The PDK used here is ASAP7 with modified .lib files: the timing, capacitance and power values were changed, while the .lef, .gds and wire RC files are unchanged. All results below are for the modified .lib, and differ from what the original PDK gives.

<file path="src/rtl/segment_led_pkg.sv">
// Shared constants for the seven-segment scan driver: active-high hex glyphs and polarity helper.
package segment_led_pkg;

  localparam logic [6:0] SEG_OFF = 7'h00;

  // Bit order {G,F,E,D,C,B,A}; element 0 is the glyph for nibble 0.
  localparam logic [15:0][6:0] HEX_SEG = {
    7'h71, 7'h79, 7'h5E, 7'h39, 7'h7C, 7'h77, 7'h6F, 7'h7F,
    7'h07, 7'h7D, 7'h6D, 7'h66, 7'h4F, 7'h5B, 7'h06, 7'h3F
  };

  function automatic logic [6:0] apply_polarity(input logic [6:0] seg, input bit active_low);
    return active_low ? ~seg : seg;
  endfunction

endpackage

</file>
<file path="src/rtl/segment_led_scan_driver_if.sv">
// System-side bundle of the scan driver: value/strobe/blank in, pin drives and update status out.
interface segment_led_scan_driver_if #(
  parameter int DIGITS = 4
);
  logic [4*DIGITS-1:0] Value;
  logic                Update;
  logic                Blank;
  logic [6:0]          Segments;
  logic [DIGITS-1:0]   DigitEnable;
  logic                Pending;
  logic                UpdateDone;

  modport master (
    output Value, Update, Blank,
    input  Segments, DigitEnable, Pending, UpdateDone
  );

  modport slave (
    input  Value, Update, Blank,
    output Segments, DigitEnable, Pending, UpdateDone
  );
endinterface

</file>
<file path="src/rtl/segment_led_hex_rom.sv">
// Combinational nibble to active-high seven-segment glyph; zero latency, no flow control.
module segment_led_hex_rom
  import segment_led_pkg::*;
(
  input  logic [3:0] nibble_i,
  output logic [6:0] seg_o
);

  assign seg_o = HEX_SEG[nibble_i];

endmodule

</file>
<file path="src/rtl/segment_led_scan_driver.sv">
// Multiplexed seven-segment scanner; outputs registered (1 cycle), updates applied at frame wrap, no backpressure.
// Optional leading-zero suppression: SEGMENT_LED_LEADING_ZERO_BLANK_EN.
module segment_led_scan_driver
  import segment_led_pkg::*;
#(
  parameter int DIGITS     = 4,
  parameter int DIVIDER    = 50000,
  parameter bit ACTIVE_LOW = 1'b1
) (
  input  logic                      Clk,
  input  logic                      nReset,
  segment_led_scan_driver_if.slave  bus
);

  localparam int                CNT_W    = $clog2(DIVIDER);
  localparam int                IDX_W    = $clog2(DIGITS);
  localparam logic [CNT_W-1:0]  CNT_LAST = CNT_W'(DIVIDER - 1);
  localparam logic [IDX_W-1:0]  IDX_LAST = IDX_W'(DIGITS - 1);
  localparam logic [6:0]        SEG_DARK = apply_polarity(SEG_OFF, ACTIVE_LOW);
  localparam logic [DIGITS-1:0] DIG_DARK = {DIGITS{ACTIVE_LOW}};

  logic [CNT_W-1:0]        cnt_q, cnt_d;
  logic [IDX_W-1:0]        idx_q, idx_d;
  logic [DIGITS-1:0][3:0]  shadow_q, shadow_d;
  logic [DIGITS-1:0][3:0]  staging_q, staging_d;
  logic                    pending_q, pending_d;
  logic                    done_q, done_d;
  logic [6:0]              seg_q, seg_d;
  logic [DIGITS-1:0]       dig_q, dig_d;

  logic                    tick;
  logic                    frame_wrap;
  logic                    lz_blank;
  logic                    dark;
  logic [6:0]              rom_seg;
  logic [DIGITS-1:0]       dig_onehot;

  assign tick       = (cnt_q == CNT_LAST);
  assign frame_wrap = tick && (idx_q == IDX_LAST);

  always_comb begin
    cnt_d = tick ? '0 : cnt_q + 1'b1;
    idx_d = idx_q;
    if (tick) begin
      idx_d = (idx_q == IDX_LAST) ? '0 : idx_q + 1'b1;
    end
  end

  // A strobe coinciding with the wrap bypasses staging so it is never left pending.
  always_comb begin
    staging_d = staging_q;
    shadow_d  = shadow_q;
    pending_d = pending_q;
    done_d    = 1'b0;
    if (bus.Update) begin
      staging_d = bus.Value;
    end
    if (frame_wrap && bus.Update) begin
      shadow_d  = bus.Value;
      pending_d = 1'b0;
      done_d    = 1'b1;
    end else if (frame_wrap && pending_q) begin
      shadow_d  = staging_q;
      pending_d = 1'b0;
      done_d    = 1'b1;
    end else if (bus.Update) begin
      pending_d = 1'b1;
    end
  end

  segment_led_hex_rom u_hex_rom (
    .nibble_i (shadow_q[idx_q]),
    .seg_o    (rom_seg)
  );

`ifdef SEGMENT_LED_LEADING_ZERO_BLANK_EN
  logic upper_zero;

  // Digit idx is a leading zero when it and every higher nibble are zero; digit 0 always shows.
  always_comb begin
    upper_zero = 1'b1;
    for (int j = 0; j < DIGITS; j++) begin
      if ((j >= int'(idx_q)) && (shadow_q[j] != 4'h0)) begin
        upper_zero = 1'b0;
      end
    end
    lz_blank = (idx_q != '0) && upper_zero;
  end
`else
  assign lz_blank = 1'b0;
`endif

  assign dark       = bus.Blank || lz_blank;
  assign dig_onehot = DIGITS'(1) << idx_q;

  always_comb begin
    seg_d = dark ? SEG_DARK : apply_polarity(rom_seg, ACTIVE_LOW);
    dig_d = ACTIVE_LOW ? ~dig_onehot : dig_onehot;
    if (dark || (cnt_q == '0)) begin
      dig_d = DIG_DARK;
    end
  end

  always_ff @(posedge Clk or negedge nReset) begin
    if (!nReset) begin
      cnt_q     <= '0;
      idx_q     <= '0;
      shadow_q  <= '0;
      staging_q <= '0;
      pending_q <= 1'b0;
      done_q    <= 1'b0;
      seg_q     <= SEG_DARK;
      dig_q     <= DIG_DARK;
    end else begin
      cnt_q     <= cnt_d;
      idx_q     <= idx_d;
      shadow_q  <= shadow_d;
      staging_q <= staging_d;
      pending_q <= pending_d;
      done_q    <= done_d;
      seg_q     <= seg_d;
      dig_q     <= dig_d;
    end
  end

  assign bus.Segments    = seg_q;
  assign bus.DigitEnable = dig_q;
  assign bus.Pending     = pending_q;
  assign bus.UpdateDone  = done_q;

endmodule

</file>
<file path="src/flat_wrapper.sv">
// flat-port wrapper written by rule: the top's interface ports become plain ports
module segment_led_scan_driver_flat import segment_led_pkg::*;
#(
  parameter int DIGITS     = 4,
  parameter int DIVIDER    = 50000,
  parameter bit ACTIVE_LOW = 1'b1
)
  (Clk, nReset, bus_Value, bus_Update, bus_Blank, bus_Segments, bus_DigitEnable, bus_Pending, bus_UpdateDone);
  segment_led_scan_driver_if #(.DIGITS(DIGITS)) bus_i ();
  input  logic Clk;
  input  logic nReset;
  input wire logic [$bits(bus_i.Value)-1:0] bus_Value;
  input wire logic [$bits(bus_i.Update)-1:0] bus_Update;
  input wire logic [$bits(bus_i.Blank)-1:0] bus_Blank;
  output wire logic [$bits(bus_i.Segments)-1:0] bus_Segments;
  output wire logic [$bits(bus_i.DigitEnable)-1:0] bus_DigitEnable;
  output wire logic [$bits(bus_i.Pending)-1:0] bus_Pending;
  output wire logic [$bits(bus_i.UpdateDone)-1:0] bus_UpdateDone;
  assign bus_i.Value = bus_Value;
  assign bus_i.Update = bus_Update;
  assign bus_i.Blank = bus_Blank;
  assign bus_Segments = bus_i.Segments;
  assign bus_DigitEnable = bus_i.DigitEnable;
  assign bus_Pending = bus_i.Pending;
  assign bus_UpdateDone = bus_i.UpdateDone;
  segment_led_scan_driver #(.DIGITS(DIGITS), .DIVIDER(DIVIDER), .ACTIVE_LOW(ACTIVE_LOW)) u_core (.Clk(Clk), .nReset(nReset), .bus(bus_i));
endmodule
</file>
<file path="config.mk">
export PLATFORM = asap7
export DESIGN_NAME = segment_led_scan_driver_flat
export DESIGN_NICKNAME = d
export VERILOG_FILES = /design/src/rtl/segment_led_pkg.sv /design/src/rtl/segment_led_scan_driver_if.sv /design/src/rtl/segment_led_hex_rom.sv /design/src/rtl/segment_led_scan_driver.sv /design/src/flat_wrapper.sv
export SDC_FILE = /design/constraint.sdc
export NUM_CORES = 1
export LEC_CHECK = 0
export BUFFER_PORTS_ARGS = -buffer_cell BUFx4_ASAP7_75t_R
export CORE_MARGIN = 0.5
export CORE_UTILIZATION = 40
export CORNER = TC
export DETAILED_ROUTE_END_ITERATION = 8
export PLACE_DENSITY = 0.6
export SLEW_MARGIN = 20
export SYNTH_ARGS = -nofsm -noshare
export SYNTH_HDL_FRONTEND = slang
export SYNTH_SLANG_ARGS = --single-unit
export TC_NLDM_LIB_FILES = /design/modified/asap7sc7p5t_AO_RVT_TT_nldm_211120.lib /design/modified/asap7sc7p5t_INVBUF_RVT_TT_nldm_220122.lib /design/modified/asap7sc7p5t_OA_RVT_TT_nldm_211120.lib /design/modified/asap7sc7p5t_SIMPLE_RVT_TT_nldm_211120.lib /design/modified/asap7sc7p5t_SEQ_RVT_TT_nldm_220123.lib
</file>
<file path="constraint.sdc">
# times in ps, capacitances in fF
create_clock -name Clk -period 490 [get_ports Clk]
set_clock_uncertainty 5 [all_clocks]
set_input_delay 98 -clock Clk [delete_from_list [all_inputs] [get_ports Clk]]
set_output_delay 98 -clock Clk [all_outputs]
set_load 2 [all_outputs]
</file>
<file path="asap7_excerpts/config.mk">
# Some lines of asap7/config.mk
# A value set with ?= is a default, which the design's own settings replace.
export DONT_USE_CELLS          = *x1p*_ASAP7* *xp*_ASAP7*
export DONT_USE_CELLS          += SDF* ICG*
export IO_PLACER_H             ?= M4
export IO_PLACER_V             ?= M5
export MIN_ROUTING_LAYER       ?= M2
export MIN_CLK_ROUTING_LAYER   ?= M4
export MAX_ROUTING_LAYER       ?= M7
</file>
<file path="asap7_excerpts/tech.lef">
# Some lines of asap7/lef/asap7_tech_1x_201209.lef
LAYER M2
  TYPE ROUTING ;
  DIRECTION HORIZONTAL ;
  WIDTH 0.018 ;
  PITCH 0.045 0.036 ;
END M2
LAYER M3
  TYPE ROUTING ;
  DIRECTION VERTICAL ;
  PITCH 0.036 ;
  WIDTH 0.018 ;
END M3
LAYER M4
  TYPE ROUTING ;
  DIRECTION HORIZONTAL ;
  PITCH 0.048 ;
  WIDTH 0.024 ;
END M4
LAYER M5
  TYPE ROUTING ;
  DIRECTION VERTICAL ;
  PITCH 0.048 ;
  WIDTH 0.024 ;
END M5
LAYER M6
  TYPE ROUTING ;
  DIRECTION HORIZONTAL ;
  PITCH 0.064 ;
  WIDTH 0.032 ;
END M6
LAYER M7
  TYPE ROUTING ;
  DIRECTION VERTICAL ;
  PITCH 0.064 ;
  WIDTH 0.032 ;
  TYPE ROUTING ;
  DIRECTION VERTICAL ;
END M7
# Some lines of asap7/lef/asap7sc7p5t_28_R_1x_220121a.lef
SITE asap7sc7p5t
  CLASS CORE ;
  SIZE 0.054 BY 0.270 ;
END asap7sc7p5t
</file>
<file path="asap7_excerpts/setRC.tcl">
# Some lines of asap7/setRC.tcl
# kohm/um and fF/um, for estimates until the routed wires are extracted.
set_layer_rc -layer M2 -resistance 4.62311E-02 -capacitance 1.84542E-01
set_layer_rc -layer M3 -resistance 3.63251E-02 -capacitance 1.53955E-01
set_layer_rc -layer M4 -resistance 2.03083E-02 -capacitance 1.89434E-01
set_layer_rc -layer M5 -resistance 1.93005E-02 -capacitance 1.71593E-01
set_layer_rc -layer M6 -resistance 1.18619E-02 -capacitance 1.76146E-01
set_layer_rc -layer M7 -resistance 1.25311E-02 -capacitance 1.47030E-01
set_wire_rc -signal -resistance 3.23151E-02 -capacitance 1.73323E-01
set_wire_rc -clock -resistance 5.13971E-02 -capacitance 1.44549E-01
</file>
<file path="asap7_excerpts/modified/cells.lib">
/* modified .lib: these are not the original PDK's values */
/* An excerpt, not the whole library; the values are the modified ones that the flow read. Cells:
   for some kinds of gate, the type with the most total area after synthesis (run 1). Some cells of
   the worst setup path after synthesis (run 1) are included. Delay tables are given for some arcs
   of that path, cut to the rows and columns near its slews and loads. Of an arc's conditions, only
   those that set its delay on the path are kept. Further tables are examples, with their first few
   index points only. All files have the units and conditions of the first. Other cells, attributes
   and tables are omitted. */
/* /design/modified/asap7sc7p5t_AO_RVT_TT_nldm_211120.lib (modified) */
library (asap7sc7p5t_AO_RVT_TT_nldm_211120) {
  delay_model : table_lookup;
  capacitive_load_unit (1,ff);
  leakage_power_unit : "1pW";
  time_unit : "1ps";
  voltage_unit : "1V";
  nom_voltage : 0.7;
  lu_table_template (delay_template_7x7_x1) {
    variable_1 : input_net_transition;
    variable_2 : total_output_net_capacitance;
  }
  power_lut_template (power_template_7x7_x1) {
    variable_1 : input_transition_time;
    variable_2 : total_output_net_capacitance;
  }
  cell (AO21x1_ASAP7_75t_R) {
    area : 0.08748;
    leakage_power () {
      value : 89.7864;
    }
    pin (Y) {
      direction : output;
      function : "(A1 * A2) + (B)";
      max_capacitance : 46.08;
      internal_power () {
        related_pin : "B";
        when : "(!A1 * !A2)";
        rise_power (power_template_7x7_x1) {
          index_1 ("5, 10, 20");
          index_2 ("0.72, 1.44");
          values ( \
            "0.113201, 0.117741", \
            "0.108541, 0.112825", \
            "0.103976, 0.107587" \
          );
        }
      }
    }
    pin (A1) {
      direction : input;
      capacitance : 0.683911;
      rise_capacitance : 0.683911;
      fall_capacitance : 0.673399;
    }
    pin (A2) {
      direction : input;
      capacitance : 0.701125;
      rise_capacitance : 0.701125;
      fall_capacitance : 0.70062;
    }
    pin (B) {
      direction : input;
      capacitance : 0.702007;
      rise_capacitance : 0.694347;
      fall_capacitance : 0.702007;
    }
  }
  cell (AO221x1_ASAP7_75t_R) {
    area : 0.1458;
    pin (Y) {
      direction : output;
      function : "(A1 * A2) + (B1 * B2) + (C)";
      max_capacitance : 46.08;
      timing () {
        related_pin : "C";
        timing_sense : positive_unate;
        timing_type : combinational;
        when : "(A1 * !A2 * B1 * !B2)";
        cell_fall (delay_template_7x7_x1) {
          index_1 ("10, 20, 40");
          index_2 ("0.72, 1.44");
          values ( \
            "45.2501, 50.5763", \
            "48.8868, 54.2374", \
            "55.9008, 61.2461" \
          );
        }
      }
    }
    pin (A1) {
      direction : input;
      capacitance : 0.580449;
      rise_capacitance : 0.571853;
      fall_capacitance : 0.580449;
    }
    pin (A2) {
      direction : input;
      capacitance : 0.538255;
      rise_capacitance : 0.535532;
      fall_capacitance : 0.538255;
    }
    pin (B1) {
      direction : input;
      capacitance : 0.636938;
      rise_capacitance : 0.636703;
      fall_capacitance : 0.636938;
    }
    pin (B2) {
      direction : input;
      capacitance : 0.596493;
      rise_capacitance : 0.596493;
      fall_capacitance : 0.589668;
    }
    pin (C) {
      direction : input;
      capacitance : 0.592439;
      rise_capacitance : 0.58456;
      fall_capacitance : 0.592439;
    }
  }
}
/* /design/modified/asap7sc7p5t_INVBUF_RVT_TT_nldm_220122.lib (modified) */
library (asap7sc7p5t_INVBUF_RVT_TT_nldm_211120) {
  lu_table_template (delay_template_7x7_x1) {
    variable_1 : input_net_transition;
    variable_2 : total_output_net_capacitance;
  }
  cell (BUFx12f_ASAP7_75t_R) {
    area : 0.26244;
    pin (Y) {
      direction : output;
      function : "A";
      max_capacitance : 368.64;
      timing () {
        related_pin : "A";
        timing_sense : positive_unate;
        timing_type : combinational;
        cell_fall (delay_template_7x7_x1) {
          index_1 ("40, 80");
          index_2 ("5.76, 11.52, 23.04");
          values ( \
            "49.9357, 54.3451, 61.6542", \
            "64.7222, 69.4915, 77.1293" \
          );
        }
      }
    }
    pin (A) {
      direction : input;
      capacitance : 2.48345;
      rise_capacitance : 2.48345;
      fall_capacitance : 2.48189;
    }
  }
  cell (BUFx2_ASAP7_75t_R) {
    area : 0.0729;
    leakage_power () {
      value : 77.7628;
    }
    pin (Y) {
      direction : output;
      function : "A";
      max_capacitance : 92.16;
    }
    pin (A) {
      direction : input;
      capacitance : 0.566336;
      rise_capacitance : 0.566336;
      fall_capacitance : 0.566284;
    }
  }
  cell (INVx1_ASAP7_75t_R) {
    area : 0.04374;
    leakage_power () {
      value : 26.091;
    }
    pin (Y) {
      direction : output;
      function : "!A";
      max_capacitance : 46.08;
      timing () {
        related_pin : "A";
        timing_sense : negative_unate;
        timing_type : combinational;
        cell_rise (delay_template_7x7_x1) {
          index_1 ("5, 10");
          index_2 ("0.72, 1.44");
          values ( \
            "7.04529, 10.0381", \
            "8.87335, 11.8482" \
          );
        }
      }
    }
    pin (A) {
      direction : input;
      capacitance : 0.588932;
      rise_capacitance : 0.588932;
      fall_capacitance : 0.588665;
    }
  }
}
/* /design/modified/asap7sc7p5t_OA_RVT_TT_nldm_211120.lib (modified) */
library (asap7sc7p5t_OA_RVT_TT_nldm_211120) {
  lu_table_template (delay_template_7x7_x1) {
    variable_1 : input_net_transition;
    variable_2 : total_output_net_capacitance;
  }
  cell (OA211x2_ASAP7_75t_R) {
    area : 0.11664;
    leakage_power () {
      value : 101.405;
    }
    pin (Y) {
      direction : output;
      function : "(A1 * B * C) + (A2 * B * C)";
      max_capacitance : 92.16;
    }
    pin (A1) {
      direction : input;
      capacitance : 0.463687;
      rise_capacitance : 0.458967;
      fall_capacitance : 0.463687;
    }
    pin (A2) {
      direction : input;
      capacitance : 0.491063;
      rise_capacitance : 0.490818;
      fall_capacitance : 0.491063;
    }
    pin (B) {
      direction : input;
      capacitance : 0.374121;
      rise_capacitance : 0.374121;
      fall_capacitance : 0.368172;
    }
    pin (C) {
      direction : input;
      capacitance : 0.384231;
      rise_capacitance : 0.384231;
      fall_capacitance : 0.376063;
    }
  }
  cell (OAI21x1_ASAP7_75t_R) {
    area : 0.11664;
    pin (Y) {
      direction : output;
      function : "(!A1 * !A2) + (!B)";
      max_capacitance : 46.08;
      timing () {
        related_pin : "B";
        timing_sense : negative_unate;
        timing_type : combinational;
        when : "(!A1 * A2)";
        cell_rise (delay_template_7x7_x1) {
          index_1 ("10, 20, 40");
          index_2 ("0.72, 1.44");
          values ( \
            "13.6085, 16.5134", \
            "18.0081, 21.9749", \
            "23.955, 29.6064" \
          );
        }
      }
    }
    pin (A1) {
      direction : input;
      capacitance : 1.05678;
      rise_capacitance : 1.05678;
      fall_capacitance : 1.0422;
    }
    pin (A2) {
      direction : input;
      capacitance : 0.904872;
      rise_capacitance : 0.904872;
      fall_capacitance : 0.904801;
    }
    pin (B) {
      direction : input;
      capacitance : 1.18816;
      rise_capacitance : 1.18612;
      fall_capacitance : 1.18816;
    }
  }
}
/* /design/modified/asap7sc7p5t_SIMPLE_RVT_TT_nldm_211120.lib (modified) */
library (asap7sc7p5t_SIMPLE_RVT_TT_nldm_211120) {
  lu_table_template (delay_template_7x7_x1) {
    variable_1 : input_net_transition;
    variable_2 : total_output_net_capacitance;
  }
  power_lut_template (power_template_7x7_x1) {
    variable_1 : input_transition_time;
    variable_2 : total_output_net_capacitance;
  }
  cell (AND2x2_ASAP7_75t_R) {
    area : 0.08748;
    leakage_power () {
      value : 86.8759;
    }
    pin (Y) {
      direction : output;
      function : "(A * B)";
      max_capacitance : 92.16;
      timing () {
        related_pin : "A";
        timing_sense : positive_unate;
        timing_type : combinational;
        cell_rise (delay_template_7x7_x1) {
          index_1 ("5, 10");
          index_2 ("1.44, 2.88");
          values ( \
            "35.9075, 42.5288", \
            "38.1458, 44.7472" \
          );
        }
      }
    }
    pin (A) {
      direction : input;
      capacitance : 0.565491;
      rise_capacitance : 0.565491;
      fall_capacitance : 0.550021;
    }
    pin (B) {
      direction : input;
      capacitance : 0.615797;
      rise_capacitance : 0.615449;
      fall_capacitance : 0.615797;
    }
  }
  cell (MAJx2_ASAP7_75t_R) {
    area : 0.13122;
    leakage_power () {
      value : 127.817;
    }
    pin (Y) {
      direction : output;
      function : "(A * B) + (A * C) + (B * C)";
      max_capacitance : 92.16;
      timing () {
        related_pin : "A";
        timing_sense : positive_unate;
        timing_type : combinational;
        cell_rise (delay_template_7x7_x1) {
          index_1 ("5, 10");
          index_2 ("1.44, 2.88, 5.76");
          values ( \
            "29.6568, 34.9194, 43.8547", \
            "31.6756, 36.9277, 45.8626" \
          );
        }
      }
    }
    pin (A) {
      direction : input;
      capacitance : 0.788856;
      rise_capacitance : 0.788375;
      fall_capacitance : 0.788856;
    }
    pin (B) {
      direction : input;
      capacitance : 1.48858;
      rise_capacitance : 1.47678;
      fall_capacitance : 1.48858;
    }
    pin (C) {
      direction : input;
      capacitance : 1.26589;
      rise_capacitance : 1.26589;
      fall_capacitance : 1.26479;
    }
  }
  cell (NAND2x1_ASAP7_75t_R) {
    area : 0.08748;
    leakage_power () {
      value : 52.9166;
    }
    pin (Y) {
      direction : output;
      function : "(!A) + (!B)";
      max_capacitance : 46.08;
      timing () {
        related_pin : "A";
        timing_sense : negative_unate;
        timing_type : combinational;
        cell_rise (delay_template_7x7_x1) {
          index_1 ("5, 10");
          index_2 ("0.72, 1.44, 2.88");
          values ( \
            "14.0091, 18.0108, 25.8158", \
            "16.3249, 20.4579, 28.2369" \
          );
        }
      }
    }
    pin (A) {
      direction : input;
      capacitance : 1.25753;
      rise_capacitance : 1.25753;
      fall_capacitance : 1.21154;
    }
    pin (B) {
      direction : input;
      capacitance : 1.25772;
      rise_capacitance : 1.25583;
      fall_capacitance : 1.25772;
    }
  }
  cell (NOR2x1_ASAP7_75t_R) {
    area : 0.08748;
    leakage_power () {
      value : 55.8027;
    }
    pin (Y) {
      direction : output;
      function : "(!A * !B)";
      max_capacitance : 46.08;
      timing () {
        related_pin : "A";
        timing_sense : negative_unate;
        timing_type : combinational;
        cell_rise (delay_template_7x7_x1) {
          index_1 ("5, 10");
          index_2 ("0.72, 1.44");
          values ( \
            "11.7751, 15.3347", \
            "13.6828, 17.2705" \
          );
        }
      }
      internal_power () {
        related_pin : "B";
        rise_power (power_template_7x7_x1) {
          index_1 ("5, 10, 20");
          index_2 ("0.72, 1.44");
          values ( \
            "0.25317, 0.258132", \
            "0.245144, 0.252778", \
            "0.239632, 0.243701" \
          );
        }
      }
    }
    pin (A) {
      direction : input;
      capacitance : 1.22166;
      rise_capacitance : 1.17577;
      fall_capacitance : 1.22166;
    }
    pin (B) {
      direction : input;
      capacitance : 1.24096;
      rise_capacitance : 1.24096;
      fall_capacitance : 1.23795;
    }
  }
  cell (OR3x1_ASAP7_75t_R) {
    area : 0.08748;
    leakage_power () {
      value : 57.2962;
    }
    pin (Y) {
      direction : output;
      function : "(A) + (B) + (C)";
      max_capacitance : 46.08;
    }
    pin (A) {
      direction : input;
      capacitance : 0.632915;
      rise_capacitance : 0.632915;
      fall_capacitance : 0.630671;
    }
    pin (B) {
      direction : input;
      capacitance : 0.591776;
      rise_capacitance : 0.579665;
      fall_capacitance : 0.591776;
    }
    pin (C) {
      direction : input;
      capacitance : 0.592082;
      rise_capacitance : 0.578841;
      fall_capacitance : 0.592082;
    }
  }
  cell (OR4x1_ASAP7_75t_R) {
    area : 0.10206;
    pin (Y) {
      direction : output;
      function : "(A) + (B) + (C) + (D)";
      max_capacitance : 46.08;
      timing () {
        related_pin : "C";
        timing_sense : positive_unate;
        timing_type : combinational;
        cell_fall (delay_template_7x7_x1) {
          index_1 ("20, 40");
          index_2 ("1.44, 2.88");
          values ( \
            "66.8509, 77.0637", \
            "72.8109, 83.0071" \
          );
        }
      }
      timing () {
        related_pin : "D";
        timing_sense : positive_unate;
        timing_type : combinational;
        cell_fall (delay_template_7x7_x1) {
          index_1 ("20, 40, 80");
          index_2 ("0.72, 1.44, 2.88, 5.76");
          values ( \
            "61.301, 67.6236, 77.8492, 94.9694", \
            "66.5899, 72.894, 83.0679, 100.183", \
            "74.1802, 80.6814, 91.2587, 108.653" \
          );
        }
      }
    }
    pin (A) {
      direction : input;
      capacitance : 0.637907;
      rise_capacitance : 0.637907;
      fall_capacitance : 0.633973;
    }
    pin (B) {
      direction : input;
      capacitance : 0.590485;
      rise_capacitance : 0.578949;
      fall_capacitance : 0.590485;
    }
    pin (C) {
      direction : input;
      capacitance : 0.586121;
      rise_capacitance : 0.574621;
      fall_capacitance : 0.586121;
    }
    pin (D) {
      direction : input;
      capacitance : 0.606938;
      rise_capacitance : 0.593627;
      fall_capacitance : 0.606938;
    }
  }
  cell (OR4x2_ASAP7_75t_R) {
    area : 0.11664;
    pin (Y) {
      direction : output;
      function : "(A) + (B) + (C) + (D)";
      max_capacitance : 92.16;
      timing () {
        related_pin : "B";
        timing_sense : positive_unate;
        timing_type : combinational;
        cell_fall (delay_template_7x7_x1) {
          index_1 ("20, 40");
          index_2 ("2.88, 5.76, 11.52, 23.04");
          values ( \
            "79.0987, 90.5811, 109.195, 141.24", \
            "86.3927, 97.9226, 116.527, 148.576" \
          );
        }
      }
    }
    pin (A) {
      direction : input;
      capacitance : 0.63585;
      rise_capacitance : 0.63585;
      fall_capacitance : 0.634764;
    }
    pin (B) {
      direction : input;
      capacitance : 0.590187;
      rise_capacitance : 0.577648;
      fall_capacitance : 0.590187;
    }
    pin (C) {
      direction : input;
      capacitance : 0.586707;
      rise_capacitance : 0.574531;
      fall_capacitance : 0.586707;
    }
    pin (D) {
      direction : input;
      capacitance : 0.60534;
      rise_capacitance : 0.592175;
      fall_capacitance : 0.60534;
    }
  }
  cell (TIEHIx1_ASAP7_75t_R) {
    area : 0.04374;
    leakage_power () {
      value : 0.622551;
    }
    pin (H) {
      direction : output;
      function : "1";
    }
  }
  cell (XOR2x2_ASAP7_75t_R) {
    area : 0.16038;
    leakage_power () {
      value : 167.506;
    }
    pin (Y) {
      direction : output;
      function : "(A * !B) + (!A * B)";
      max_capacitance : 92.16;
      timing () {
        related_pin : "A";
        timing_sense : positive_unate;
        timing_type : combinational;
        when : "!B";
        cell_rise (delay_template_7x7_x1) {
          index_1 ("5, 10, 20");
          index_2 ("1.44, 2.88");
          values ( \
            "39.8674, 46.6287", \
            "41.9551, 48.7118", \
            "45.8263, 52.5515" \
          );
        }
      }
    }
    pin (A) {
      direction : input;
      capacitance : 0.994504;
      rise_capacitance : 0.906279;
      fall_capacitance : 0.994504;
    }
    pin (B) {
      direction : input;
      capacitance : 1.04979;
      rise_capacitance : 1.04979;
      fall_capacitance : 1.04148;
    }
  }
}
/* /design/modified/asap7sc7p5t_SEQ_RVT_TT_nldm_220123.lib (modified) */
library (asap7sc7p5t_SEQ_RVT_TT_nldm_220123) {
  lu_table_template (delay_template_7x7) {
    variable_1 : input_net_transition;
    variable_2 : total_output_net_capacitance;
  }
  power_lut_template (passive_power_template_7x1) {
    variable_1 : input_transition_time;
  }
  cell (DFFASRHQNx1_ASAP7_75t_R) {
    area : 0.37908;
    leakage_power () {
      value : 193.332;
    }
    pin (QN) {
      direction : output;
      function : "IQN";
      max_capacitance : 46.08;
      timing () {
        related_pin : "CLK";
        timing_sense : non_unate;
        timing_type : rising_edge;
        cell_fall (delay_template_7x7) {
          index_1 ("5, 10");
          index_2 ("2.88, 5.76, 11.52");
          values ( \
            "65.8718, 79.0324, 100.215", \
            "67.5665, 80.727, 101.914" \
          );
        }
      }
    }
    pin (CLK) {
      direction : input;
      capacitance : 0.481415;
      rise_capacitance : 0.481415;
      fall_capacitance : 0.47954;
      internal_power () {
        when : "(!D * !RESETN * !SETN * !QN)";
        rise_power (passive_power_template_7x1) {
          index_1 ("5, 10, 20");
          values ( \
            "0.240313, 0.237697, 0.233305" \
          );
        }
      }
    }
    pin (D) {
      direction : input;
      capacitance : 0.584146;
      rise_capacitance : 0.584146;
      fall_capacitance : 0.581105;
    }
    pin (RESETN) {
      direction : input;
      capacitance : 0.769382;
      rise_capacitance : 0.769382;
      fall_capacitance : 0.766817;
    }
    pin (SETN) {
      direction : input;
      capacitance : 1.12263;
      rise_capacitance : 1.12033;
      fall_capacitance : 1.12263;
    }
    ff (IQN,IQNN) {
      clear : "!SETN";
      clocked_on : "CLK";
      next_state : "!D";
      preset : "!RESETN";
    }
  }
}
</file>
The following results are with the modified .lib, not the original.
Cells and area after synthesis (run 1), for the excerpt's cell types --
Instances and area:
- DFFASRHQNx1 | number 63, area of all instances 23.882 µm²
- AO21x1 | number 22, area of all instances 1.925 µm²
- NOR2x1 | number 20, area of all instances 1.750 µm²
- NAND2x1 | number 18, area of all instances 1.575 µm²
- INVx1 | number 33, area of all instances 1.443 µm²
- OA211x2 | number 12, area of all instances 1.400 µm²
- OAI21x1 | number 12, area of all instances 1.400 µm²
- XOR2x2 | number 8, area of all instances 1.283 µm²
- OR3x1 | number 12, area of all instances 1.050 µm²
- AO221x1 | number 6, area of all instances 0.875 µm²
- AND2x2 | number 8, area of all instances 0.700 µm²
- BUFx2 | number 6, area of all instances 0.437 µm²
- OR4x1 | number 4, area of all instances 0.408 µm²
- BUFx12f | number 1, area of all instances 0.262 µm²
- OR4x2 | number 2, area of all instances 0.233 µm²
- MAJx2 | number 1, area of all instances 0.131 µm²
- TIEHIx1 | number 1, area of all instances 0.044 µm²
- other types (19) | number 50, area of all instances 6.080 µm²
- total | number 279, area of all instances 44.877 µm²

Cell delays on the worst setup path before layout (run 1) --
Ideal clock, no wire load.
Start of the path: path kind register -> register, launch clock arrival 0.0 ps
Arcs:
- DFFASRHQNx1 | timing arc CLK to QN, edges rise to fall, input slew 0.0 ps, load capacitance 4.90 fF, arc delay 73.4 ps
- OR4x1 | timing arc D to Y, edges fall to fall, input slew 50.0 ps, load capacitance 1.84 fF, arc delay 77.7 ps
- OR4x1 | timing arc C to Y, edges fall to fall, input slew 34.4 ps, load capacitance 2.32 fF, arc delay 77.4 ps
- OR4x2 | timing arc B to Y, edges fall to fall, input slew 39.4 ps, load capacitance 6.72 fF, arc delay 100.8 ps
- BUFx12f | timing arc A to Y, edges fall to fall, input slew 55.4 ps, load capacitance 10.58 fF, arc delay 59.4 ps
- AO221x1 | timing arc C to Y, edges fall to fall, input slew 24.1 ps, load capacitance 1.19 fF, arc delay 53.8 ps
- OAI21x1 | timing arc B to Y, edges fall to rise, input slew 23.4 ps, load capacitance 0.58 fF, arc delay 18.2 ps
End of the path: arrival time 460.8 ps, data required time 461.0 ps, setup slack 0.2 ps

The following results are with the modified .lib, not the original.
==> results.ini, run 1 <==
[run_status]
status = completed

[layout]
multi_input_area_um2 = 18.3
final_util_pct = 49.5
layout.nets = 406
antenna_cells = 0
area_growth_syn_to_layout_pct = 22.4
regArea_um2 = 23.9
final_layout_size_suffix_gt1_share_pct = 30.5
n_fill_cell = 592

[logic_synthesis]
avgSynthCellArea_um2 = 0.161
ys_ff_latch = 63
yosysMostFrequentCell = DFFASRHQNx1
async_flop_share_pct = 100
synthFlopType = DFFASRHQNx1
synth_cells = 279
yosysWarningCount = 1
ys_top_cells_by_count = 63 x DFFASRHQNx1, 33 x INVx1, 22 x AO21x1
yosysTopAreaCell = DFFASRHQNx1
synth_area_leaders = DFFASRHQNx1 53%, AO21x1 4.3%, NOR2x1 3.9%
seq_area_frac_synth_pct = 53.2
netlist_area_um2 = 44.9
synth_top_area_share_pct = 53.2
synth.distinct_cells = 36

[die]
io_pins = 33
fp.dieH_um = 11.6
dieArea_um2 = 134
fp-row-count = 39
coreArea_um2 = 111
dieWidth_um = 11.6
start_util_pct = 40.5

[clocking]
cts.sinks = 63
cts_buffer_depth = 2
numCtsBuffers = 9
root_buffer = BUFx2
clk_pin_slew_ps = 62
hold_buffers = 0
cts_tree = done
clkLatencyLatePin_ps = 124
htreeDepth = 3

[timing]
hold_viol_final = 0
finalCriticalPeriod_ps = 482
fmax_ghz = 2.07
worst_pin_slew_ps = 199
report.final.slew_viol_count = 0
finalSetupTns_ps = 0
rsz0062_at_grt = true
relSlewSlack_pct = 37.7
final.period_utilization_pct = 98.4
setup_violations = 0

[setup_path]
crit_type = reg -> reg
regToRegSetupSlack_ps = 8
r2r_start = u_core.cnt_q[3]
crit_path_end_kind = flip-flop
worstPathMaxFanout = 8
r2r_cells = 6
start_kind = flip-flop
arrival_ps = 578
crit_required_ps = 586
r2r_end = u_core.shadow_q[6]

[global_routing]
overflow = 0
grtUsageTotal_pct = 6.89
grt_pass1_vias = 2677
grt_first_pass_wirelength_um = 1210
grt_max_degree = 42

[worst_hold_path]
min_from = bus_Value[4]
worstHoldEndpoint = u_core.staging_q[4]
min_path_cells = 2
hp-class = in -> reg

[placement]
finalWeightedCongestion = 0.523
io_buffers = 32
dpl.hpwl_um = 501

[power_and_ir_drop]
p_per_area_nw_per_um2 = 5250
vdd_ir_drop_max_mv = 2.04
leakagePower_nw = 24.5

[run]
cap_violations = 0

[route]
wl_per_cell_um = 1.50
drcViolationCount = 0
via_count = 2790
drt_first_pass_iters = 3
drtAntennaViolNets = 0
avgViaCountPerCell = 5.96
drt_iter0_markers = 77
postRouteWirelength_um = 703

stage by stage:
| step | setup WS (ps) | cell area [µm²] | hold WS (ps) | power (mW) | std cells |
|---|---|---|---|---|---|
| finish | 7.83 | 54.9 | 17.5 | 0.289 | 468 |
| global route | -4.25 | 54.9 | 5.76 | 0.299 | 468 |
| CTS | 2.72 | 54.6 | 10.6 | 0.292 | 466 |
| detailed placement | 7.90 | 53.0 | 61.0 | 0.162 | 450 |
| global placement | 12.2 | 53.0 | 60.4 | 0.162 | 450 |
| floorplan | 0.165 | 47.6 | 56.8 | 0.146 | 341 |
final cells by class:
type / count / share of cell area, %
Clock buffer: 13 / 2.39
Clock inverter: 2 / 0.265
Inverter: 34 / 2.76
Multi-Input combinational cell: 170 / 33.3
Sequential cell: 63 / 43.5
Tap cell: 78 / 4.14
Tie cell: 63 / 5.02
Timing Repair Buffer: 45 / 8.65
layout by cell type, fill, tap and decap left out, types with 7 or more instances in the layout:
master,netlist,routed
DFFASRHQNx1,63,63
TIEHIx1,1,63
INVx1,33,33
BUFx4,0,32
AO21x1,22,22
NOR2x1,20,20
NAND2x1,18,18
OR3x1,12,12
OAI21x1,12,12
OA211x2,12,12
BUFx2,6,10
BUFx3,2,9
XOR2x2,8,8
AND2x2,8,8
AND3x1,8,8
OA21x2,8,8
OR2x2,7,7
cell families (layout without fill, tap and decap cells):
family | after synthesis | after routing | share of synthesized area, %
xor gates and xnor gates | 10 | 10 | 3.57
AOI/OAI and AO/OA | 72 | 72 | 19.2
and+or+nand+nor | 87 | 87 | 17.7
other | 1 | 63 | 0.0975
buffers and inverters | 45 | 94 | 5.91
DFF | 63 | 63 | 53.2
adders and majority gates | 1 | 1 | 0.292
worst max-delay path, cell delays in order, from the launching register on:
cell and delay, ps:
DFFASRHQNx1 76, OR4x1 72, OR4x1 82, OR4x2 94
BUFx6f 54, AO221x2 59, OAI21x1 18
report_power, final:
group | total, mW | switching [mW] | internal (mW)
registers | 0.114 | 0.00495 | 0.109
clock network | 0.130 | 0.0539 | 0.0764
logic | 0.0443 | 0.0212 | 0.0230
total | 0.289 | 0.0801 | 0.209
worst max-delay path by stage:
stage / from / slack, ps / end
3_3_place_gp: u_core.cnt_q[2] / 12 / u_core.shadow_q[4]
4_1_cts: u_core.cnt_q[3] / 3 / u_core.shadow_q[8]
3_5_place_dp: u_core.cnt_q[2] / 8 / u_core.shadow_q[15]
6_report: u_core.cnt_q[3] / 8 / u_core.shadow_q[6]
2_1_floorplan: u_core.cnt_q[0] / 0.2 / u_core.shadow_q[13]
5_1_grt: u_core.cnt_q[3] / -4 / u_core.shadow_q[6]
registers in the layout, summed over array words and instances, names as in the netlist:
name                    cells
u_core.idx_q                2
u_core.staging_q           16
u_core.bus.UpdateDone       1
u_core.bus.Pending          1
u_core.shadow_q            16
u_core.cnt_q               16
u_core.bus.Segments         7
u_core.bus.DigitEnable      4
what timing repair did:
action,4_1_cts,5_1_grt
pin swaps,0,3
resized for setup,0,3
setup buffers,1,2
setup endpoints to repair,14,16
per-layer routing:
| layer | global-route usage (%) | vias up | routed length [µm] |
|---|---|---|---|
| M6 | 0 | 0 | 0 |
| M2 | 16.7 | 1563 | 305 |
| M3 | 12.8 | 96 | 341 |
| M1 | - | 1107 | - |
| M7 | 0 | - | 0 |
| M5 | 2.69 | 0 | 19 |
| M4 | 2.10 | 24 | 37 |
Note: power is estimated with default switching activity, not from simulation.
==> run 2: changes to the inputs <==
Settings changed: CELL_PAD_IN_SITES_DETAIL_PLACEMENT set to 1, CELL_PAD_IN_SITES_GLOBAL_PLACEMENT set to 1, PLACE_DENSITY 0.6 to 0.7.
The following results are with the modified .lib, not the original.
==> run 2 against run 1 <==
Compared with the run above:
- first-iteration DRC count increased by 49%
- sequential power about the same
- utilization increased by 0.79 points
- combinational power increased by 4.7%
- largest cell class unchanged
- die area unchanged
- via count increased by 5.9%
- register-to-register slack about the same
- clock power increased by 29%
- setup slack got worse by 0.68 ps
- power increased by 14%
==> results.ini, run 2 (synthesized netlist as in run 1, its figures left out) <==
[setup_path]
path_cells = OR4x1 -> OR4x2 -> OR4x2 -> AO221x1 -> OAI21x1  ; was OR4x1 -> OR4x1 -> OR4x2 -> BUFx6f -> AO221x2 -> OAI21x1
crit_path_max_incr_delay_ps = 111  ; was 94 ps
crit_start = u_core.cnt_q[0]  ; was u_core.cnt_q[3]
r2r_start = u_core.cnt_q[0]  ; was u_core.cnt_q[3]
crit_required_ps = 588  ; was 586 ps
crit_top_cell = OR4x2  ; was OR4x1
crit_type = reg -> reg  ; unchanged
crit_path_end_kind = flip-flop  ; unchanged
slowest_stage = OR4x2  ; unchanged
arrival_ps = 581  ; was 578 ps
start_kind = flip-flop  ; unchanged
regToRegSetupSlack_ps = 7  ; was 8 ps
worstPathMaxFanout = 7  ; was 8

[die]
fp.dieH_um = 11.6  ; unchanged
dieArea_um2 = 134  ; unchanged
io_pins = 33  ; unchanged
start_util_pct = 40.5  ; unchanged
dieWidth_um = 11.6  ; unchanged
fp-row-count = 39  ; unchanged
coreArea_um2 = 111  ; unchanged

[placement]
io_buffers = 32  ; unchanged
finalWeightedCongestion = 0.527  ; was 0.523
dpl.hpwl_um = 535  ; was 501 µm

[global_routing]
grtUsageTotal_pct = 7.73  ; was 6.89%
grt_max_degree = 53  ; was 42
overflow = 0  ; unchanged
grt_pass1_vias = 2853  ; was 2677
grt_first_pass_wirelength_um = 1340  ; was 1210 µm

[power_and_ir_drop]
leakagePower_nw = 24.9  ; was 24.5 nW
clkPwrFrac_pct = 51.1  ; was 45.1%
p_sw_mw = 0.0823  ; was 0.0801 mW
power_switching_share_pct = 25.1  ; was 27.8%
p_int_mw = 0.246  ; was 0.209 mW
vdd_ir_drop_max_mv = 2.58  ; was 2.04 mV
p_total_mw = 0.328  ; was 0.289 mW
combPwrFrac_pct = 14.1  ; was 15.3%
p_per_area_nw_per_um2 = 5880  ; was 5250 nW/µm²
pwr-share-seq_pct = 34.7  ; was 39.5%

[timing]
report.final.slew_viol_count = 0  ; unchanged
hold_viol_final = 0  ; unchanged
relSlewSlack_pct = 54.5  ; was 37.7%
setup_violations = 0  ; unchanged
worst_pin_slew_ps = 146  ; was 199 ps
final.period_utilization_pct = 98.5  ; was 98.4%
finalCriticalPeriod_ps = 483  ; was 482 ps
fmax_ghz = 2.07  ; about the same
rsz0062_at_grt = false  ; was true

[route]
drt_iter0_markers = 115  ; was 77
via_count = 2954  ; was 2790
postRouteWirelength_um = 796  ; was 703 µm
drt_first_pass_iters = 4  ; was 3
wl_per_cell_um = 1.69  ; was 1.50 µm
drcViolationCount = 0  ; unchanged
avgViaCountPerCell = 6.26  ; was 5.96
drtAntennaViolNets = 0  ; unchanged

[layout]
antenna_cells = 0  ; unchanged
regArea_um2 = 23.9  ; unchanged
final_layout_size_suffix_gt1_share_pct = 31.5  ; was 30.5%
n_fill_cell = 725  ; was 592
layout.nets = 410  ; was 406
multi_input_area_um2 = 18.7  ; was 18.3 µm²
final_util_pct = 50.3  ; was 49.5%
final_cell_mix = 63 x DFFASRHQNx1, 63 x TIEHIx1, 33 x INVx1  ; unchanged
reg.largest.list = u_core.cnt_q (16), u_core.shadow_q (16), u_core.staging_q (16)  ; unchanged
area_growth_syn_to_layout_pct = 24.4  ; was 22.4%

[worst_hold_path]
hp-class = in -> reg  ; unchanged
min_from = bus_Value[4]  ; unchanged

[run]
cap_violations = 0  ; unchanged

[clocking]
cts_buffer_depth = 2  ; unchanged
clkLatencyLatePin_ps = 127  ; was 124 ps
numCtsBuffers = 9  ; unchanged
clk_pin_slew_ps = 59  ; was 62 ps
cts.sinks = 63  ; unchanged
htreeDepth = 3  ; unchanged
root_buffer = BUFx2  ; unchanged
cts_tree = done  ; unchanged

[run_status]
status = completed  ; unchanged

## run 2: power groups by stage
stage / sequential [mW] / clock [mW] / combinational [mW]
after global routing: 0.115 / 0.174 / 0.0492
final: 0.114 / 0.168 / 0.0464
after CTS: 0.114 / 0.170 / 0.0446
after detailed placement: 0.118 / 0 / 0.0445
after global placement: 0.118 / 0 / 0.0444
after floorplan: 0.117 / 0 / 0.0281
## run 2: critical path, delay by kind of cell (launching register included)
family,cells,cell delay (ps)
AO/OA/AOI/OAI,2,87
flip-flops,1,80
AND/OR/NAND/NOR,3,287
## run 2: worst paths after layout
check	end	depth (start not counted)
setup / recovery	u_core.shadow_q[10]	5
hold / removal	u_core.staging_q[4]	2
setup reg to reg	u_core.shadow_q[10]	5
hold reg to reg	u_core.shadow_q[13]	1
max in group asynchronous	u_core.bus.DigitEnable[0]	4
min in group asynchronous	u_core.staging_q[14]	2
## run 2: final cells by class
type,instances,share of cell area (%)
inverter,34,2.72
sequential,63,42.8
multi-input combinational,173,33.4
tie,63,4.94
tap,78,4.08
clock buffer,15,3.29
timing repair buffer,46,8.75
## run 2: what timing repair did
| item | CTS | global route |
|---|---|---|
| gates cloned | 1 | 2 |
| pin swaps | 2 | 3 |
| gates resized for setup | 1 | 3 |
| hold endpoints to repair | 0 | 16 |
| setup endpoints to repair | 16 | 16 |
| hold buffers | 0 | 1 |
| setup buffers | 0 | 1 |
## run 2: stage by stage
stage          setup TNS (ps)  std cells  hold WS [ps]  instance area, µm²  setup WS, ps
2_1_floorplan               0        341          56.8                47.6         0.165
3_3_place_gp             -197        450          60.4                53.0         -21.1
3_5_place_dp             -326        450          60.7                53.0         -29.5
4_1_cts                  -117        466          11.3                54.9         -16.4
5_1_grt                     0        472          5.44                55.8        0.0266
6_report                    0        472          17.9                55.8          7.15
## run 2: per-layer routing
metal	global-route usage, %	up-vias	wire (µm)
M7	0	-	0
M2	18.1	1682	333
M6	0	0	0
M3	15.1	126	393
M4	2.78	22	52
M1	-	1124	-
M5	2.29	0	17
==> run 3: changes to the inputs <==
Settings changed: ABC_AREA set to 1.
The following results are with the modified .lib, not the original.
==> run 3 against run 2 <==
Compared with the run above:
- combinational power down 22%
- fmax is 3.4% higher
- critical path depth increased by 2
- global-route usage shrank 0.41 points
- register-to-register slack improved by 16 ps
- flip-flop and latch count is the same
- cell count increased by 20%
- synthesized cell count rose by 36%
- die area is 15% higher
- final area grew 11%
==> results.ini, run 3 <==
[run_status]
status = completed  ; unchanged

[layout]
layout.nets = 499  ; was 410
final_common_cell = INVx1
antenna_cells = 0  ; unchanged
reg.largest.list = u_core.cnt_q (16), u_core.shadow_q (16), u_core.staging_q (16)  ; unchanged
final_layout_size_suffix_gt1_share_pct = 18.9  ; was 31.5%
n_fill_cell = 868  ; was 725
final_cell_mix = 92 x INVx1, 63 x DFFASRHQNx1, 63 x TIEHIx1  ; was 63 x DFFASRHQNx1, 63 x TIEHIx1, 33 x INVx1
area_growth_syn_to_layout_pct = 18.6  ; was 24.4%

[setup_path]
r2r_end = u_core.shadow_q[13]  ; was u_core.shadow_q[10]
crit_path_max_incr_delay_ps = 108  ; was 111 ps
regToRegSetupSlack_ps = 23  ; was 7 ps
crit_type = reg -> reg  ; unchanged
crit_required_ps = 582  ; was 588 ps
crit_top_cell = NOR2x2  ; was OR4x2
r2r_start = u_core.cnt_q[0]  ; unchanged
r2r_cells = 7  ; was 5
slowest_stage = NOR2x1  ; was OR4x2
arrival_ps = 559  ; was 581 ps
cp_top_family = simple AND/OR/NAND/NOR gates  ; unchanged
cp_num_cells = 7  ; was 5
cp.buffers_inverters = 0  ; unchanged
path_cells = NOR2x2 -> NAND2x2 -> NOR2x2 -> NAND3x2 -> NOR2x1 -> AO21x1 -> OAI21x1  ; was OR4x1 -> OR4x2 -> OR4x2 -> AO221x1 -> OAI21x1
worstPathMaxFanout = 17  ; was 7
start_kind = flip-flop  ; unchanged
crit_path_end_kind = flip-flop  ; unchanged

[clocking]
root_buffer = BUFx4  ; was BUFx2
cts.sinks = 63  ; unchanged
clk_pin_slew_ps = 37  ; was 59 ps
post-cts-setup-buffers = 0  ; unchanged
cts_tree = done  ; unchanged
htreeDepth = 3  ; unchanged
numCtsBuffers = 9  ; unchanged
cts_resized = 0  ; was 1
clkLatencyLatePin_ps = 121  ; was 127 ps
hold_buffers = 0  ; unchanged
cts_buffer_depth = 2  ; unchanged

[logic_synthesis]
yosysWarningCount = 1  ; unchanged
ys_ff_latch = 63  ; unchanged
synthFlopType = DFFASRHQNx1  ; unchanged
synth.distinct_cells = 32  ; was 36
ys_top_cells_by_count = 92 x INVx1, 63 x DFFASRHQNx1, 40 x NOR2x1  ; was 63 x DFFASRHQNx1, 33 x INVx1, 22 x AO21x1
async_flop_share_pct = 100  ; unchanged
avgSynthCellArea_um2 = 0.137  ; was 0.161 µm²
synth_area_leaders = DFFASRHQNx1 46%, INVx1 7.7%, NOR2x1 6.7%  ; was DFFASRHQNx1 53%, AO21x1 4.3%, NOR2x1 3.9%
yosysMostFrequentCell = INVx1  ; was DFFASRHQNx1
netlist_area_um2 = 52.1  ; was 44.9 µm²
yosysTopAreaCell = DFFASRHQNx1  ; unchanged
seq_area_frac_synth_pct = 45.9  ; was 53.2%
synth_top_area_share_pct = 45.9  ; was 53.2%
synth_cells = 379  ; was 279

[timing]
setup_violations = 0  ; unchanged
worst_pin_slew_ps = 217  ; was 146 ps
relSlewSlack_pct = 32.1  ; was 54.5%
rsz0062_at_grt = false  ; unchanged
final.period_utilization_pct = 95.3  ; was 98.5%
finalCriticalPeriod_ps = 467  ; was 483 ps
hold_viol_final = 0  ; unchanged
report.final.slew_viol_count = 0  ; unchanged
finalSetupTns_ps = 0  ; unchanged
fmax_ghz = 2.14  ; was 2.07 GHz

[global_routing]
grt_first_pass_wirelength_um = 1430  ; was 1340 µm
grt_pass1_vias = 3179  ; was 2853
overflow = 0  ; unchanged
grtUsageTotal_pct = 7.33  ; was 7.73%
grt_max_degree = 43  ; was 53

[power_and_ir_drop]
p_per_area_nw_per_um2 = 4780  ; was 5880 nW/µm²
clkPwrFrac_pct = 52.7  ; was 51.1%
pwr-share-seq_pct = 35.1  ; was 34.7%
p_int_mw = 0.222  ; was 0.246 mW
vdd_ir_drop_max_mv = 1.55  ; was 2.58 mV
combPwrFrac_pct = 12.2  ; was 14.1%
power_switching_share_pct = 24.8  ; was 25.1%
p_total_mw = 0.295  ; was 0.328 mW
p_sw_mw = 0.0731  ; was 0.0823 mW
leakagePower_nw = 29.6  ; was 24.9 nW

[die]
io_pins = 33  ; unchanged
fp.dieH_um = 12.4  ; was 11.6 µm
start_util_pct = 40.5  ; about the same
fp-row-count = 42  ; was 39
dieWidth_um = 12.4  ; was 11.6 µm
coreArea_um2 = 129  ; was 111 µm²
dieArea_um2 = 154  ; was 134 µm²

[route]
avgViaCountPerCell = 5.64  ; was 6.26
drt_iter0_markers = 58  ; was 115
drtAntennaViolNets = 0  ; unchanged
wl_per_cell_um = 1.46  ; was 1.69 µm
dr_wl_m4_um = 30  ; was 52 µm
m3_length_um = 416  ; was 393 µm
drcViolationCount = 0  ; unchanged
postRouteWirelength_um = 824  ; was 796 µm
drt_first_pass_iters = 4  ; unchanged
route.layer.m2.wl_um = 358  ; was 333 µm
via_count = 3191  ; was 2954

[placement]
finalWeightedCongestion = 0.517  ; was 0.527
dpl.hpwl_um = 626  ; was 535 µm
io_buffers = 32  ; unchanged

[run]
cap_violations = 0  ; unchanged

[worst_hold_path]
hp-class = in -> async  ; was in -> reg

-- run 3: changes by cell type after synthesis, sizes merged, moves of 12 or more --
| cell | delta |
|---|---|
| NAND2 | +13 |
| OA211 | -12 |
| AOI21 | +30 |
| INV | +62 |
| NOR2 | +22 |
-- run 3: layout make-up --
type	count	area, µm²	share of cell area, %
tap	84	2.45	3.97
timing repair buffer	41	4.29	6.94
multi-input combinational	205	22.4	36.3
clock buffer	14	1.69	2.74
tie	63	2.76	4.46
inverter	96	4.26	6.89
sequential	63	23.9	38.7
-- run 3: worst register-to-register path, stage by stage (launching register included) --
cell,delay (ps)
DFFASRHQNx1,78
NOR2x2,33
NAND2x2,41
NOR2x2,28
NAND3x2,49
NOR2x1,110
AO21x1,81
OAI21x1,20
-- run 3: cells by family after synthesis --
group	after synthesis	synth area share, %
AOI/OAI and AO/OA	92	19.5
xor gates and xnor gates	7	2.16
buffers and inverters	110	11.0
DFF	63	45.9
other	1	0.0840
and+or+nand+nor	106	21.4
-- run 3: how the worst max path moves through the flow --
stage	from	endpoint	slack (ps)
4_1_cts	u_core.idx_q[1]	u_core.bus.Segments[1]	23
3_3_place_gp	u_core.idx_q[1]	u_core.bus.Segments[1]	31
3_5_place_dp	u_core.idx_q[1]	u_core.bus.Segments[1]	26
6_report	u_core.cnt_q[0]	u_core.shadow_q[13]	23
2_1_floorplan	u_core.idx_q[1]	u_core.bus.Segments[1]	39
5_1_grt	u_core.idx_q[1]	u_core.bus.Segments[1]	2
-- run 3: power by group through the flow --
stage          sequential (mW)  combinational [mW]  clock, mW
5_1_grt                  0.104              0.0382      0.164
3_5_place_dp             0.107              0.0361          0
3_3_place_gp             0.107              0.0358          0
2_1_floorplan            0.107              0.0223          0
4_1_cts                  0.104              0.0362      0.158
6_report                 0.104              0.0360      0.156
-- run 3: per-layer routing --
metal  track usage, %  up-vias  share of wire (%)
M1                  -     1297                  -
M5               2.70        0                2.2
M4               1.76       23                3.6
M7                  0        -                  0
M2               17.2     1792                 43
M3               14.4       79                 50
M6                  0        0                  0
-- run 3: through the flow --
stage | utilization [%] | std cells | area, µm² | worst slack [ps] | hold slack, ps
finish | 48.0 | 566 | 61.7 | 23.1 | 26.5
global route | 48.0 | 566 | 61.7 | 2.05 | 21.7
CTS | 48.0 | 566 | 61.7 | 22.6 | 26.5
detailed placement | 46.7 | 552 | 60.1 | 26.0 | 49.0
global placement | 46.7 | 552 | 60.1 | 31.3 | 48.6
floorplan | - | 441 | 54.8 | 39.3 | 47.2
